[config.mk]
export PLATFORM = asap7
export DESIGN_NAME = rng_roll_controller
export DESIGN_NICKNAME = d
export VERILOG_FILES = /design/src/rtl/rng_roll_controller.sv
export SDC_FILE = /design/constraint.sdc
export NUM_CORES = 1
export LEC_CHECK = 0
export ABC_AREA = 1
export BUFFER_PORTS_ARGS = -buffer_cell BUFx2_ASAP7_75t_R
export CAP_MARGIN = 40
export CORE_MARGIN = 2.5
export CORE_UTILIZATION = 35
export CORNER = BC
export CTS_CLUSTER_SIZE = 14
export DETAILED_ROUTE_END_ITERATION = 8
export HOLD_SLACK_MARGIN = 6.0
export PLACE_DENSITY = 0.51
export SYNTH_ARGS = -nofsm -noshare
export SYNTH_HDL_FRONTEND = slang
export SYNTH_SLANG_ARGS = --single-unit
[constraint.sdc]
# times in ps, capacitances in fF
create_clock -name i_clk -period 910 [get_ports i_clk]
set_input_delay 45.5 -clock i_clk [delete_from_list [all_inputs] [get_ports i_clk]]
set_output_delay 45.5 -clock i_clk [all_outputs]
set_load 0.5 [all_outputs]
[src/rtl/rng_roll_controller.sv]
// Roll sequencer for the random-number display: free-running LFSR, decelerating
// display updates, final value selection and a one-cycle capture strobe.
module rng_roll_controller #(
    parameter logic [15:0] LFSR_SEED    = 16'hACE1,
    parameter int unsigned INIT_PERIOD  = 1_000_000,
    parameter int unsigned PERIOD_INC   = 250_000,
    parameter int unsigned NUM_STEPS    = 16,
    parameter bit          AVOID_REPEAT = 1'b1
) (
    input  logic       i_clk,
    input  logic       i_rst_n,
    input  logic       i_start,
    input  logic       i_stop,
    input  logic [3:0] i_prev_value,
    output logic [3:0] o_random_out,
    output logic       o_capture,
    output logic       o_busy
);
    localparam int SW = $clog2(NUM_STEPS + 1);
    localparam logic [SW-1:0] LAST_STEP = SW'(NUM_STEPS - 1);

    typedef enum logic [1:0] {IDLE, ROLL, DONE} state_t;

    state_t        state;
    logic [15:0]   lfsr;
    logic [31:0]   cnt;
    logic [31:0]   period;
    logic [SW-1:0] step;
    logic          stop_pend;

    logic          fb;
    logic          upd;
    logic          fin;
    logic [3:0]    final_val;

    // x^16+x^14+x^13+x^11+1 in right-shifting Fibonacci form
    assign fb  = lfsr[0] ^ lfsr[2] ^ lfsr[3] ^ lfsr[5];

    // A latched stop forces the next cycle to be the final update.
    assign upd = stop_pend || (cnt == period - 32'd1);
    assign fin = stop_pend || i_stop || (step == LAST_STEP);

    assign final_val = (AVOID_REPEAT && (lfsr[3:0] == i_prev_value)) ?
                       (lfsr[3:0] ^ 4'h1) : lfsr[3:0];

    always_ff @(posedge i_clk or negedge i_rst_n) begin
        if (!i_rst_n) begin
            state        <= IDLE;
            o_random_out <= '0;
            o_capture    <= 1'b0;
            o_busy       <= 1'b0;
            lfsr         <= LFSR_SEED;
            cnt          <= '0;
            step         <= '0;
            period       <= 32'(INIT_PERIOD);
            stop_pend    <= 1'b0;
        end else begin
            lfsr <= {fb, lfsr[15:1]};
            case (state)
                IDLE: begin
                    if (i_start) begin
                        state     <= ROLL;
                        cnt       <= '0;
                        step      <= '0;
                        period    <= 32'(INIT_PERIOD);
                        stop_pend <= 1'b0;
                        o_busy    <= 1'b1;
                    end
                end
                ROLL: begin
                    if (upd) begin
                        o_random_out <= fin ? final_val : lfsr[3:0];
                        cnt          <= '0;
                        step         <= step + SW'(1);
                        period       <= period + 32'(PERIOD_INC);
                        if (fin) begin
                            state     <= DONE;
                            o_capture <= 1'b1;
                            stop_pend <= 1'b0;
                        end
                    end else begin
                        cnt <= cnt + 32'd1;
                        if (i_stop) stop_pend <= 1'b1;
                    end
                end
                DONE: begin
                    state     <= IDLE;
                    o_capture <= 1'b0;
                    o_busy    <= 1'b0;
                end
                default: state <= IDLE;
            endcase
        end
    end
endmodule

# Word level (Yosys, flattened, before mapping)
# Index checks and enable logic that the tools add are counted.
[word_totals] out_inout_bits=6 reg_bits=94 in_bits=8 elab_cells=66
[classes] reduce_logical=14 add_sub_neg=4 n_mux=25 eq_ne=10 bitwise=4
[ops] cell="2-to-1 mux 32 bit" n=4
[ops] cell="one-hot mux 32 bit (2 select lines)" n=2
[ops] cell="adder 32 x 1 -> 32 bit (second input constant)" n=1
[ops] cell="adder 32 x 18 -> 32 bit (second input constant)" n=1
[ops] cell="== test 32 bit" n=1
[ops] cell="subtractor 32 x 1 -> 32 bit (second input constant)" n=1
[ops] cell="2-to-1 mux 5 bit" n=2
[ops] cell="one-hot mux 5 bit (2 select lines)" n=1
[ops] cell="2-to-1 mux 1 bit" n=9
[ops] cell="AND reduction 3 bit" n=3
[ops] cell="2-to-1 mux 2 bit" n=3
[ops] cell="!= test 2 bit (second input constant)" n=3
[ops] cell="!= test 3 bit (second input constant)" n=2
[ops] cell="one-hot mux 1 bit (2 select lines)" n=3
[ops] cell="AND reduction 2 bit" n=3
[ops] cell="nonzero test 2 bit" n=3
[ops] cell="adder 5 x 1 -> 5 bit (second input constant)" n=1
[ops] cell="== test 5 x 4 -> 1 bit (second input constant)" n=1
[ops] cell="== test 4 bit" n=1
[ops] cell="one-hot mux 2 bit (2 select lines)" n=1
[ops] cell="AND reduction 4 bit" n=1
[ops] cell="logical OR 1 bit" n=3
[ops] cell="bitwise XOR 1 bit" n=3
[ops] cell="== test 2 x 1 -> 1 bit (second input constant)" n=1
[ops] cell="other kinds (3)" n=3

# Depth between registers and ports, before layout
# Gate-level depths: netlist (run 1).
[depth] ltp_word=5 ltp_mapped=18 depth_no_buf=15

# Worst setup path after synthesis (run 1)
# OpenSTA, ideal clock, no wires.
[synth_timing] path_type="register to register" startpoint="reg period[4]" endpoint="reg period[26]" period_less_slack_ps=323.4 setup_time_ps=14.9 slack_ps=586.6 required_ps=895.1 path_stages_with_launch=17 t_arrival_ps=308.5 n_path_buf=3 cell_sequence="DFFASRHQNx1 -> BUFx6f -> NAND2x2 -> NOR2x2 -> NAND2x2 -> NOR2x1 -> NAND2x1 -> XNOR2x2 -> NAND2x1 -> NOR3x1 -> NAND3x1 -> OAI21x1 -> BUFx6f -> OAI21x1 -> BUFx6f -> NAND2x1 -> NAND2x1"
[synth_via] elab_chain_len=5 elab_cells_between_ends=8 cone_classes="2 x add/sub; 2 x eq/ne; 2 x mux; 2 x reduce/logical"
[synth_rtl] element="start, declared" line="27" rtl="logic [31:0] period;"
[synth_rtl] element="start signal, assigned" line="55" rtl="period <= 32'(INIT_PERIOD);"
[synth_rtl] element="start signal, assigned" line="65" rtl="period <= 32'(INIT_PERIOD);"
[synth_rtl] element="start signal, assigned" line="75" rtl="period <= period + 32'(PERIOD_INC);"
[synth_rtl] element="subtractor 32 x 1 -> 32 bit" line="40" rtl="assign upd = stop_pend || (cnt == period - 32'd1);"
[synth_rtl] element="== test 32 bit" line="40"
[synth_rtl] element="logical OR 1 bit" line="40"
[synth_rtl] element="!= test 2 bit (no source line)"
[synth_rtl] element="AND reduction 3 bit (no source line)"
# Parallel ways exist; a longest one is shown, timed or not. The select of a mux whose other input is x is not followed.
# A chain may end at the register's enable or synchronous reset.

# Worst setup path in the final report (run 1)
[layout_timing] startpoint="reg period[4]" endpoint="reg step[0]"
[layout_via] elab_chain_len=5
[layout_rtl] element="subtractor 32 x 1 -> 32 bit" line="40"
[layout_rtl] element="== test 32 bit" line="40"
[layout_rtl] element="logical OR 1 bit" line="40"
[layout_rtl] element="!= test 2 bit (no source line)"
[layout_rtl] element="AND reduction 3 bit (no source line)"
[layout_rtl] element="end signal, assigned" line="74" rtl="step <= step + SW'(1);"
[layout_rtl] element="end, declared" line="28" rtl="logic [SW-1:0] step;"
# No other way between the ends.

==> results of run 1 <==
where the power goes:
| group | switching (W) | internal (W) | total (W) | leakage, nW |
|---|---|---|---|---|
| Sequential | 0.0000471 | 0.000129 | 0.000176 | 9.32 |
| Clock | 0.0000674 | 0.0000330 | 0.000100 | 1.46 |
| Combinational | 0.000251 | 0.000142 | 0.000393 | 47.2 |
metal layers:
| metal | GRT usage (%) | wire length [um] |
|---|---|---|
| M2 | 11.7 | 902 |
| M3 | 10.2 | 1010 |
| M4 | 1.34 | 99 |
| M5 | 0.764 | 17 |
| M6 | 0 | 0 |
| M7 | 0 | 0 |
cells in the final DEF, fill, tap and decap left out, types with 20 or more instances in the layout:
cell,netlist,layout
NAND2x1,135,135
INVx1,105,105
NOR2x1,94,94
DFFASRHQNx1,90,90
TIEHIx1,1,90
XOR2x2,70,70
NAND3x1,38,38
OAI21x1,38,38
AND3x1,27,27
AOI21x1,27,27
XNOR2x2,20,20
tightest hold or removal path, delay by kind of cell:
kind / cells / cell delay [ps]
AO/OA/AOI/OAI: 1 / 7
AND/OR/NAND/NOR: 1 / 10
buffers and inverters: 1 / 13
per-stage QoR:
stage / total power, W / std cells
2_1_floorplan: 0.000548 / 868
3_3_place_gp: 0.000568 / 976
3_5_place_dp: 0.000576 / 979
4_1_cts: 0.000677 / 997
5_1_grt: 0.000700 / 997
6_report: 0.000669 / 997
cell families (layout without fill, tap and decap cells):
logic type	after synthesis	in the layout	share of synthesized area (%)
buf+inv	142	145	7.55
flops	90	90	32.7
simple gates	353	353	34.0
other cells	1	90	0.0419
xor+xnor	92	92	14.2
compound gates	101	101	11.6
registers in the layout, indices dropped and copies added (netlist names):
signal        count
cnt              32
o_capture         1
stop_pend         1
step              5
o_random_out      4
lfsr             16
period           28
o_busy            1
state             2
worst max path at each step:
stage | startpoint | to
floorplan | period[4] | period[26]
global placement | period[4] | period[26]
detailed placement | period[4] | period[23]
CTS | period[4] | step[1]
global route | period[4] | period[24]
finish | period[4] | step[0]
layout make-up:
type | count | share of cell area [%]
clock inverters | 7 | 1.69
multi-input cells | 546 | 54.8
tie cells | 90 | 3.46
inverters | 108 | 4.19
flip-flops and latches | 90 | 30.0
clock buffers | 9 | 0.807
repair buffers | 21 | 1.83
well taps | 126 | 3.23
what timing repair did:
item | CTS | global route
endpoints found under the hold margin | 3 | 0
hold buffers | 2 | 0
setup buffers | 0 | 0
==> impl_metrics.env, run 1 <==
export IMPL_synth_seq_cells=90
export IMPL_whs_path_depth=3
export IMPL_path_delay_family="simple AND/OR/NAND/NOR gates"
export IMPL_path_cells="NAND2x2, NOR2x2, NAND2x1, NOR2x1, XOR2x2, NAND3x1, NOR3x1, NAND2x1, NOR2x1, AOI21x1, AOI21x1, BUFx3, AOI21x1"
export IMPL_setup_viol=0
export IMPL_ys_types=30
export IMPL_layout_drive_gt1_share_pct=19.5
export IMPL_crit_type="reg2reg"
export IMPL_max_vdd_ir_drop_mv=2.04
export IMPL_setup_worst_path_end_class="register"
export IMPL_clock_latency_ps=53
export IMPL_synth_top_cell_by_area="DFFASRHQNx1"
export IMPL_detailedRoute_firstPassIterationCount=4
export IMPL_critPathLaunchType="register"
export IMPL_ant_nets=0
export IMPL_area_growth_pct=8.97
export IMPL_drt_initial_drc_count=104
export IMPL_core_um2=293
export IMPL_overflow=0
export IMPL_power_density_mw_per_mm2=5880
export IMPL_cp_data_required_time_ps=948
export IMPL_r2r_end="step[0]"
export IMPL_final_period_utilization_pct=46.8
export IMPL_netlist_area_um2=104
export IMPL_hp_class="in2reg"
export IMPL_run_status="complete, no violations"
export IMPL_via_per_inst=6.34
export IMPL_numCtsBuffers=9
export IMPL_r2r_start="period[4]"
export IMPL_drc_errors=0
export IMPL_min_delay_start="i_start"
export IMPL_clkSinkCount=90
export IMPL_antenna_cells=0
export IMPL_setup_tns_ps=0
export IMPL_synth_top_cell_area_share_pct=32.7
export IMPL_reg2reg_slack_ps=484
export IMPL_slew_violations=0
export IMPL_grt_use_total_pct=4.99
export IMPL_cts_tree="built"
export IMPL_nNetsFinal=874
export IMPL_io_buffers=13
export IMPL_cp_depth=13
export IMPL_row_count=63
export IMPL_cp_buffers_inverters=1
export IMPL_avgRoutedWirePerCell_um=2.03
export IMPL_cp_slowest_cell="DFFASRHQNx1"
export IMPL_rsz0062_at_grt="false"
export IMPL_path_max_fanout=30
export IMPL_ff2ff_path_depth=13
export IMPL_min_to="o_busy"
export IMPL_first_global_vias=5917
export IMPL_grt_pass1_wl_um=3190
export IMPL_design_area_um2=114
export IMPL_vias=6322
export IMPL_ys_warnings_count=1
export IMPL_pre_cts_slack_ps=488
export IMPL_detail_route_wirelength_um=2030
export IMPL_dp_hpwl_um=1550
export IMPL_max_slew_margin_pct=52.7
export IMPL_fillCellCount=1513
export IMPL_whs_ps=8.01
export IMPL_multiInputGateArea_um2=62.4
export IMPL_worstPathArrival_ps=464
export IMPL_grt_max_degree=39
export IMPL_initial_core_util_pct=35.7
export IMPL_dieHeight_um=22.3
export IMPL_yosysSeqAreaShare_pct=32.7
export IMPL_async_flop_share_pct=100
export IMPL_cpPeakStageDelay_ps=77
export IMPL_die_w_um=22.3
export IMPL_syn_area_per_cell_um2=0.134
export IMPL_synth_most_common_cell="NAND2x1"
export IMPL_htree_num_levels=3
export IMPL_worstMarginPinSlew_ps=151
export IMPL_gp_congestion=0.550
export IMPL_synthTopCellsByCount="135 x NAND2x1, 105 x INVx1, 94 x NOR2x1"
export IMPL_finish_utilization_pct=38.9
export IMPL_period_needed_ps=426
export IMPL_cts_root_buf="BUFx4"
export IMPL_syn_instance_count=779
export IMPL_ctsResizeCount=0
export IMPL_drv_cap=0
export IMPL_die_area_um2=496
export IMPL_io_pins=14
export IMPL_fin_skew_ps=5.33
export IMPL_seqCellArea_um2=34.1
export IMPL_hold_viol_final=0
export IMPL_fin_ws_ps=484
export IMPL_fmax_mhz=2350
export IMPL_path_clk_slew_ps=26
export IMPL_synth_area_top_cells="DFFASRHQNx1 33%, NAND2x1 11%, XOR2x2 11%, NOR2x1 7.9%, NAND3x1 5.8%"
export IMPL_p_leak_nw=58.0
export IMPL_postPlaceCellArea_um2=111
export IMPL_synth_main_ff_cell="DFFASRHQNx1"
export IMPL_cts_path_max_buffers=2
export IMPL_cpMostUsedCell="AOI21x1"
(Power assumes the default switching activity.)
==> inputs of run 2 (changes only) <==
Clock period 910 ps to 430 ps, I/O delays scaled along.
==> run 2 against run 1 <==
  * First-iteration DRC count is 9.6% higher
  * Via count rose by 1.9%
  * Flip-flop and latch count is the same
  * Core utilization grew 0.35 points
  * Worst hold slack got worse by 0.34 ps
  * Sequential power rose by 100%
  * Die area is the same
  * Register-to-register slack worse by 440 ps
  * Sequential share of layout area decreased by 0.27 points
  * Maximum frequency increased by 11%
  * Clock skew increased by 0.89 ps
  * Routed wire length rose by 2.3%
  * Highest routed layer unchanged
==> impl_metrics.env, run 2 (synthesis results as in run 1) <==
export IMPL_wl_m4_um=88
export IMPL_finish_utilization_pct=39.2
export IMPL_detail_route_wirelength_um=2080
export IMPL_top_register="cnt"
export IMPL_mostFrequentLayoutCells="135 x NAND2x1, 105 x INVx1, 94 x NOR2x1, 90 x DFFASRHQNx1, 90 x TIEHIx1"
export IMPL_core_um2=293
export IMPL_seqCellArea_um2=34.1
export IMPL_path_clk_slew_ps=25
export IMPL_wl_m3_um=1050
export IMPL_cts_hold_buf=10
export IMPL_hp_class="in2reg"
export IMPL_routed_top_layer="M5"
export IMPL_grt_use_total_pct=5.07
export IMPL_period_needed_ps=385
export IMPL_io_pins=14
export IMPL_path_max_fanout=17
export IMPL_clock_latency_ps=55
export IMPL_reg_top3="cnt (32), period (28), lfsr (16)"
export IMPL_first_global_vias=5880
export IMPL_gp_congestion=0.552
export IMPL_drt_initial_drc_count=114
export IMPL_worstMarginPinSlew_ps=160
export IMPL_largest_reg_flops=32
export IMPL_multiInputGateArea_um2=62.4
export IMPL_die_area_um2=496
export IMPL_drc_errors=0
export IMPL_vias=6445
export IMPL_setup_viol=0
export IMPL_dp_hpwl_um=1550
export IMPL_dpl_cell_count=989
export IMPL_die_w_um=22.3
export IMPL_antenna_cells=0
export IMPL_hold_viol_final=0
export IMPL_cts_root_buf="BUFx4"
export IMPL_ctsResizeCount=0
export IMPL_io_buffers=13
export IMPL_power_density_mw_per_mm2=12500
export IMPL_grt_max_degree=40
export IMPL_via_per_inst=6.35
export IMPL_nNetsFinal=892
export IMPL_clkSinkCount=90
export IMPL_final_common_cell="NAND2x1"
export IMPL_drv_cap=0
export IMPL_final_period_utilization_pct=89.5
export IMPL_whs_ps=7.67
export IMPL_post_cts_setup_buffers=0
export IMPL_area_growth_pct=9.95
export IMPL_postPlaceCellArea_um2=111
export IMPL_fillCellCount=1492
export IMPL_cts_tree="built"
export IMPL_slew_violations=0
export IMPL_setup_tns_ps=0
export IMPL_detailedRoute_firstPassIterationCount=3
export IMPL_rsz0062_at_grt="false"
export IMPL_worstPathArrival_ps=425
export IMPL_grt_pass1_wl_um=3220
export IMPL_overflow=0
export IMPL_avgRoutedWirePerCell_um=2.04
export IMPL_max_slew_margin_pct=50.1
export IMPL_cp_data_required_time_ps=470
export IMPL_design_area_um2=115
export IMPL_run_status="complete, no violations"
export IMPL_finalNonFillerCells=1015
export IMPL_ant_nets=0
export IMPL_htree_num_levels=3
export IMPL_m2_length_um=924
export IMPL_fin_skew_ps=6.22
export IMPL_initial_core_util_pct=35.7
export IMPL_p_leak_nw=58.9
export IMPL_max_vdd_ir_drop_mv=5.36
export IMPL_critPathLaunchType="register"
export IMPL_crit_type="reg2reg"
export IMPL_setup_worst_path_end_class="register"
export IMPL_cts_path_max_buffers=2
export IMPL_dieHeight_um=22.3
export IMPL_fmax_mhz=2600
export IMPL_row_count=63
export IMPL_numCtsBuffers=9
export IMPL_layout_drive_gt1_share_pct=21.1
run 2: cell count changes in the layout (fill, tap and decap cells not counted):
cell          change
BUFx3            +12
BUFx12f           -1
BUFx16f           -1
CKINVDCx8         +2
BUFx2             +8
CKINVDCx5p33      -1
CKINVDCx10        -1
run 2: layer usage:
| metal | global-route usage [%] | vias to the layer above |
|---|---|---|
| M4 | 1.30 | 12 |
| M6 | 0 | 0 |
| M7 | 0 | - |
| M1 | - | 2540 |
| M3 | 10.3 | 147 |
| M5 | 0.740 | 0 |
| M2 | 12.0 | 3746 |
run 2: path summary, 6_finish.rpt:
| check | from | to | slack [ps] | depth (start not counted) |
|---|---|---|---|---|
| setup / recovery | period[5] | period[8] | 45 | 15 |
| min in group asynchronous | i_rst_n | lfsr[15] | 12 | 4 |
| max in group asynchronous | i_rst_n | period[19] | 330 | 5 |
| setup reg to reg | period[5] | period[8] | 45 | 15 |
| hold / removal | i_start | o_busy | 8 | 5 |
| hold reg to reg | lfsr[11] | lfsr[10] | 28 | 1 |
run 2: area by class of cell:
type / instances / share of cell area, %
clock inverter: 7 / 1.65
timing repair buffer: 39 / 2.73
inverter: 108 / 4.15
tap: 126 / 3.20
clock buffer: 9 / 0.800
sequential: 90 / 29.7
tie: 90 / 3.43
multi-input combinational: 546 / 54.3
run 2: critical path, stage by stage (launching register included):
cell	delay [ps]
DFFASRHQNx1	75
NAND2x2	29
NOR2x2	22
NAND2x2	26
NOR2x1	12
NAND2x1	14
XNOR2x2	27
NAND2x1	11
NOR3x1	14
NAND3x1	18
OAI21x1	15
BUFx3	25
OAI21x1	11
BUFx3	31
NAND2x1	12
NAND2x1	12
run 2: per-stage QoR:
step | worst slack, ps | total power [W]
6_report | 45.2 | 0.00143
5_1_grt | 31.9 | 0.00150
4_1_cts | 48.1 | 0.00145
3_5_place_dp | 53.7 | 0.00122
3_3_place_gp | 55.5 | 0.00123
2_1_floorplan | 107 | 0.00116
run 2: where the power goes:
part,internal (W),switching (W),leakage [nW]
registers,0.000272,0.0000802,9.32
logic,0.000311,0.000551,48.1
clock network,0.0000702,0.000149,1.47
==> inputs of run 3 (changes only) <==
Settings changed: CORE_MARGIN 2.5 to default, GPL_TIMING_DRIVEN from default to 0.
==> run 3 against run 2 <==
  * Clock skew shrank 1.1 ps
  * Critical path depth is the same
  * Global-route usage rose by 1.9 points
  * Core utilization grew 0.65 points
  * Cell count rose by 2.1%
  * Sequential power down 13%
  * Design area is 1.7% higher
  * Worst hold slack better by 0.75 ps
  * Combinational power grew 12%
  * Critical endpoint is now step[1]
==> impl_metrics.env, run 3 (synthesis results as in run 1) <==
export IMPL_hold_viol_final=0
export IMPL_ctsResizeCount=0
export IMPL_worstPathArrival_ps=423
export IMPL_drc_errors=0
export IMPL_r2r_start="period[4]"
export IMPL_numCtsBuffers=9
export IMPL_setup_worst_path_end_class="register"
export IMPL_core_um2=293
export IMPL_dieHeight_um=19.3
export IMPL_worstMarginPinSlew_ps=88.7
export IMPL_antenna_cells=0
export IMPL_nNetsFinal=913
export IMPL_r2r_end="step[1]"
export IMPL_final_period_utilization_pct=89.3
export IMPL_cpPeakStageDelay_ps=45
export IMPL_htree_num_levels=3
export IMPL_grt_pass1_wl_um=3160
export IMPL_area_growth_pct=11.8
export IMPL_clkSinkCount=90
export IMPL_setup_viol=0
export IMPL_grt_max_degree=38
export IMPL_whs_ps=8.42
export IMPL_detail_route_wirelength_um=2030
export IMPL_via_per_inst=6.23
export IMPL_row_count=63
export IMPL_crit_type="reg2reg"
export IMPL_drt_initial_drc_count=119
export IMPL_initial_core_util_pct=35.7
export IMPL_grt_use_total_pct=6.99
export IMPL_ff2ff_path_depth=15
export IMPL_io_pins=14
export IMPL_max_slew_margin_pct=72.3
export IMPL_max_vdd_ir_drop_mv=5.19
export IMPL_slew_violations=0
export IMPL_fillCellCount=1518
export IMPL_hp_class="in2async"
export IMPL_period_needed_ps=384
export IMPL_drv_cap=0
export IMPL_cp_slowest_cell="DFFASRHQNx1"
export IMPL_largest_reg_flops=32
export IMPL_layout_drive_gt1_share_pct=23.0
export IMPL_clock_latency_ps=53
export IMPL_wl_m4_um=74
export IMPL_cp_data_required_time_ps=469
export IMPL_cts_tree="built"
export IMPL_avgRoutedWirePerCell_um=1.96
export IMPL_wl_m3_um=1000
export IMPL_top_register="cnt"
export IMPL_mostFrequentLayoutCells="135 x NAND2x1, 105 x INVx1, 94 x NOR2x1, 90 x DFFASRHQNx1, 90 x TIEHIx1"
export IMPL_vias=6458
export IMPL_path_clk_slew_ps=24
export IMPL_first_global_vias=5827
export IMPL_ant_nets=0
export IMPL_cpMostUsedCell="NAND2x1"
export IMPL_detailedRoute_firstPassIterationCount=3
export IMPL_overflow=0
export IMPL_die_area_um2=372
export IMPL_reg2reg_slack_ps=46
export IMPL_critPathLaunchType="register"
export IMPL_fmax_mhz=2600
export IMPL_cts_root_buf="BUFx4"
export IMPL_run_status="complete, no violations"
export IMPL_rsz0062_at_grt="false"
export IMPL_die_w_um=19.3
export IMPL_dp_hpwl_um=1590
export IMPL_io_buffers=13
export IMPL_path_max_fanout=10
export IMPL_finish_utilization_pct=39.8
export IMPL_fin_skew_ps=5.07
export IMPL_power_density_mw_per_mm2=12600
export IMPL_gp_congestion=0.559
export IMPL_path_cells="BUFx6f, NAND2x2, NOR2x2, NAND2x2, NOR2x2, NAND2x1, XOR2x2, NAND2x1, NOR3x1, NAND2x1, NOR2x1, AOI21x1, AOI21x1, BUFx3, OAI21x1"
export IMPL_reg_top3="cnt (32), period (28), lfsr (16)"
export IMPL_crit_start="period[4]"
export IMPL_p_leak_nw=61.1
export IMPL_final_common_cell="NAND2x1"
export IMPL_m2_length_um=922
export IMPL_setup_tns_ps=0
export IMPL_cts_path_max_buffers=2
## run 3: cell count changes in the layout (fill, tap and decap cells not counted), sizes merged
cell and delta:
BUF +21, CKINVDC -2, INV +2
## run 3: worst max-delay path: cells and delay by family, from the launching register on
family          cells  cell delay, ps
simple gates        9             141
compound gates      3              85
flops               1              45
buf+inv             2              53
xor+xnor            1              22
## run 3: worst max path at each step
stage / endpoint / slack [ps] / cells past startpoint
global route: step[2] / 32 / 14
CTS: step[4] / 52 / 13
detailed placement: step[4] / 56 / 14
finish: step[1] / 46 / 15
floorplan: period[26] / 107 / 16
global placement: step[3] / 53 / 14
## run 3: metrics by stage
| stage | instance area (um2) | std cells | power (W) | setup slack [ps] |
|---|---|---|---|---|
| finish | 117 | 1036 | 0.00147 | 46.0 |
| global route | 117 | 1036 | 0.00154 | 32.0 |
| CTS | 117 | 1035 | 0.00149 | 52.0 |
| detailed placement | 114 | 1009 | 0.00128 | 56.4 |
| global placement | 113 | 1007 | 0.00128 | 52.7 |
| floorplan | 108 | 868 | 0.00116 | 107 |
## run 3: final cells by class
type                            instances  area [um2]  area share (%)
Multi-Input combinational cell        546        62.4            53.5
Sequential cell                        90        34.1            29.2
Inverter                              108        4.77            4.08
Tie cell                               90        3.94            3.37
Tap cell                              126        3.67            3.15
Buffer                                 34        3.12            2.67
Timing Repair Buffer                   26        2.39            2.05
Clock inverter                          7        1.41            1.21
Clock buffer                            9       0.919           0.787
## run 3: power by group
group / leakage [nW] / total, W / switching [W] / internal, W
clock network: 1.36 / 0.000203 / 0.000136 / 0.0000670
logic: 50.5 / 0.000964 / 0.000614 / 0.000350
registers: 9.32 / 0.000307 / 0.0000352 / 0.000272
## run 3: repair_timing
item | CTS | global route
hold buffers | 10 | 1
setup buffers | 0 | 0
hold endpoints to repair | 23 | 1
## run 3: layer usage
layer | up-vias | part of all wire [%] | track usage [%]
M4 | 18 | 3.6 | 1.17
M5 | 0 | 1.4 | 1.74
M2 | 3715 | 45 | 17.2
M6 | 0 | 0 | 0
M7 | - | 0 | 0
M1 | 2584 | - | -
M3 | 141 | 49 | 14.0
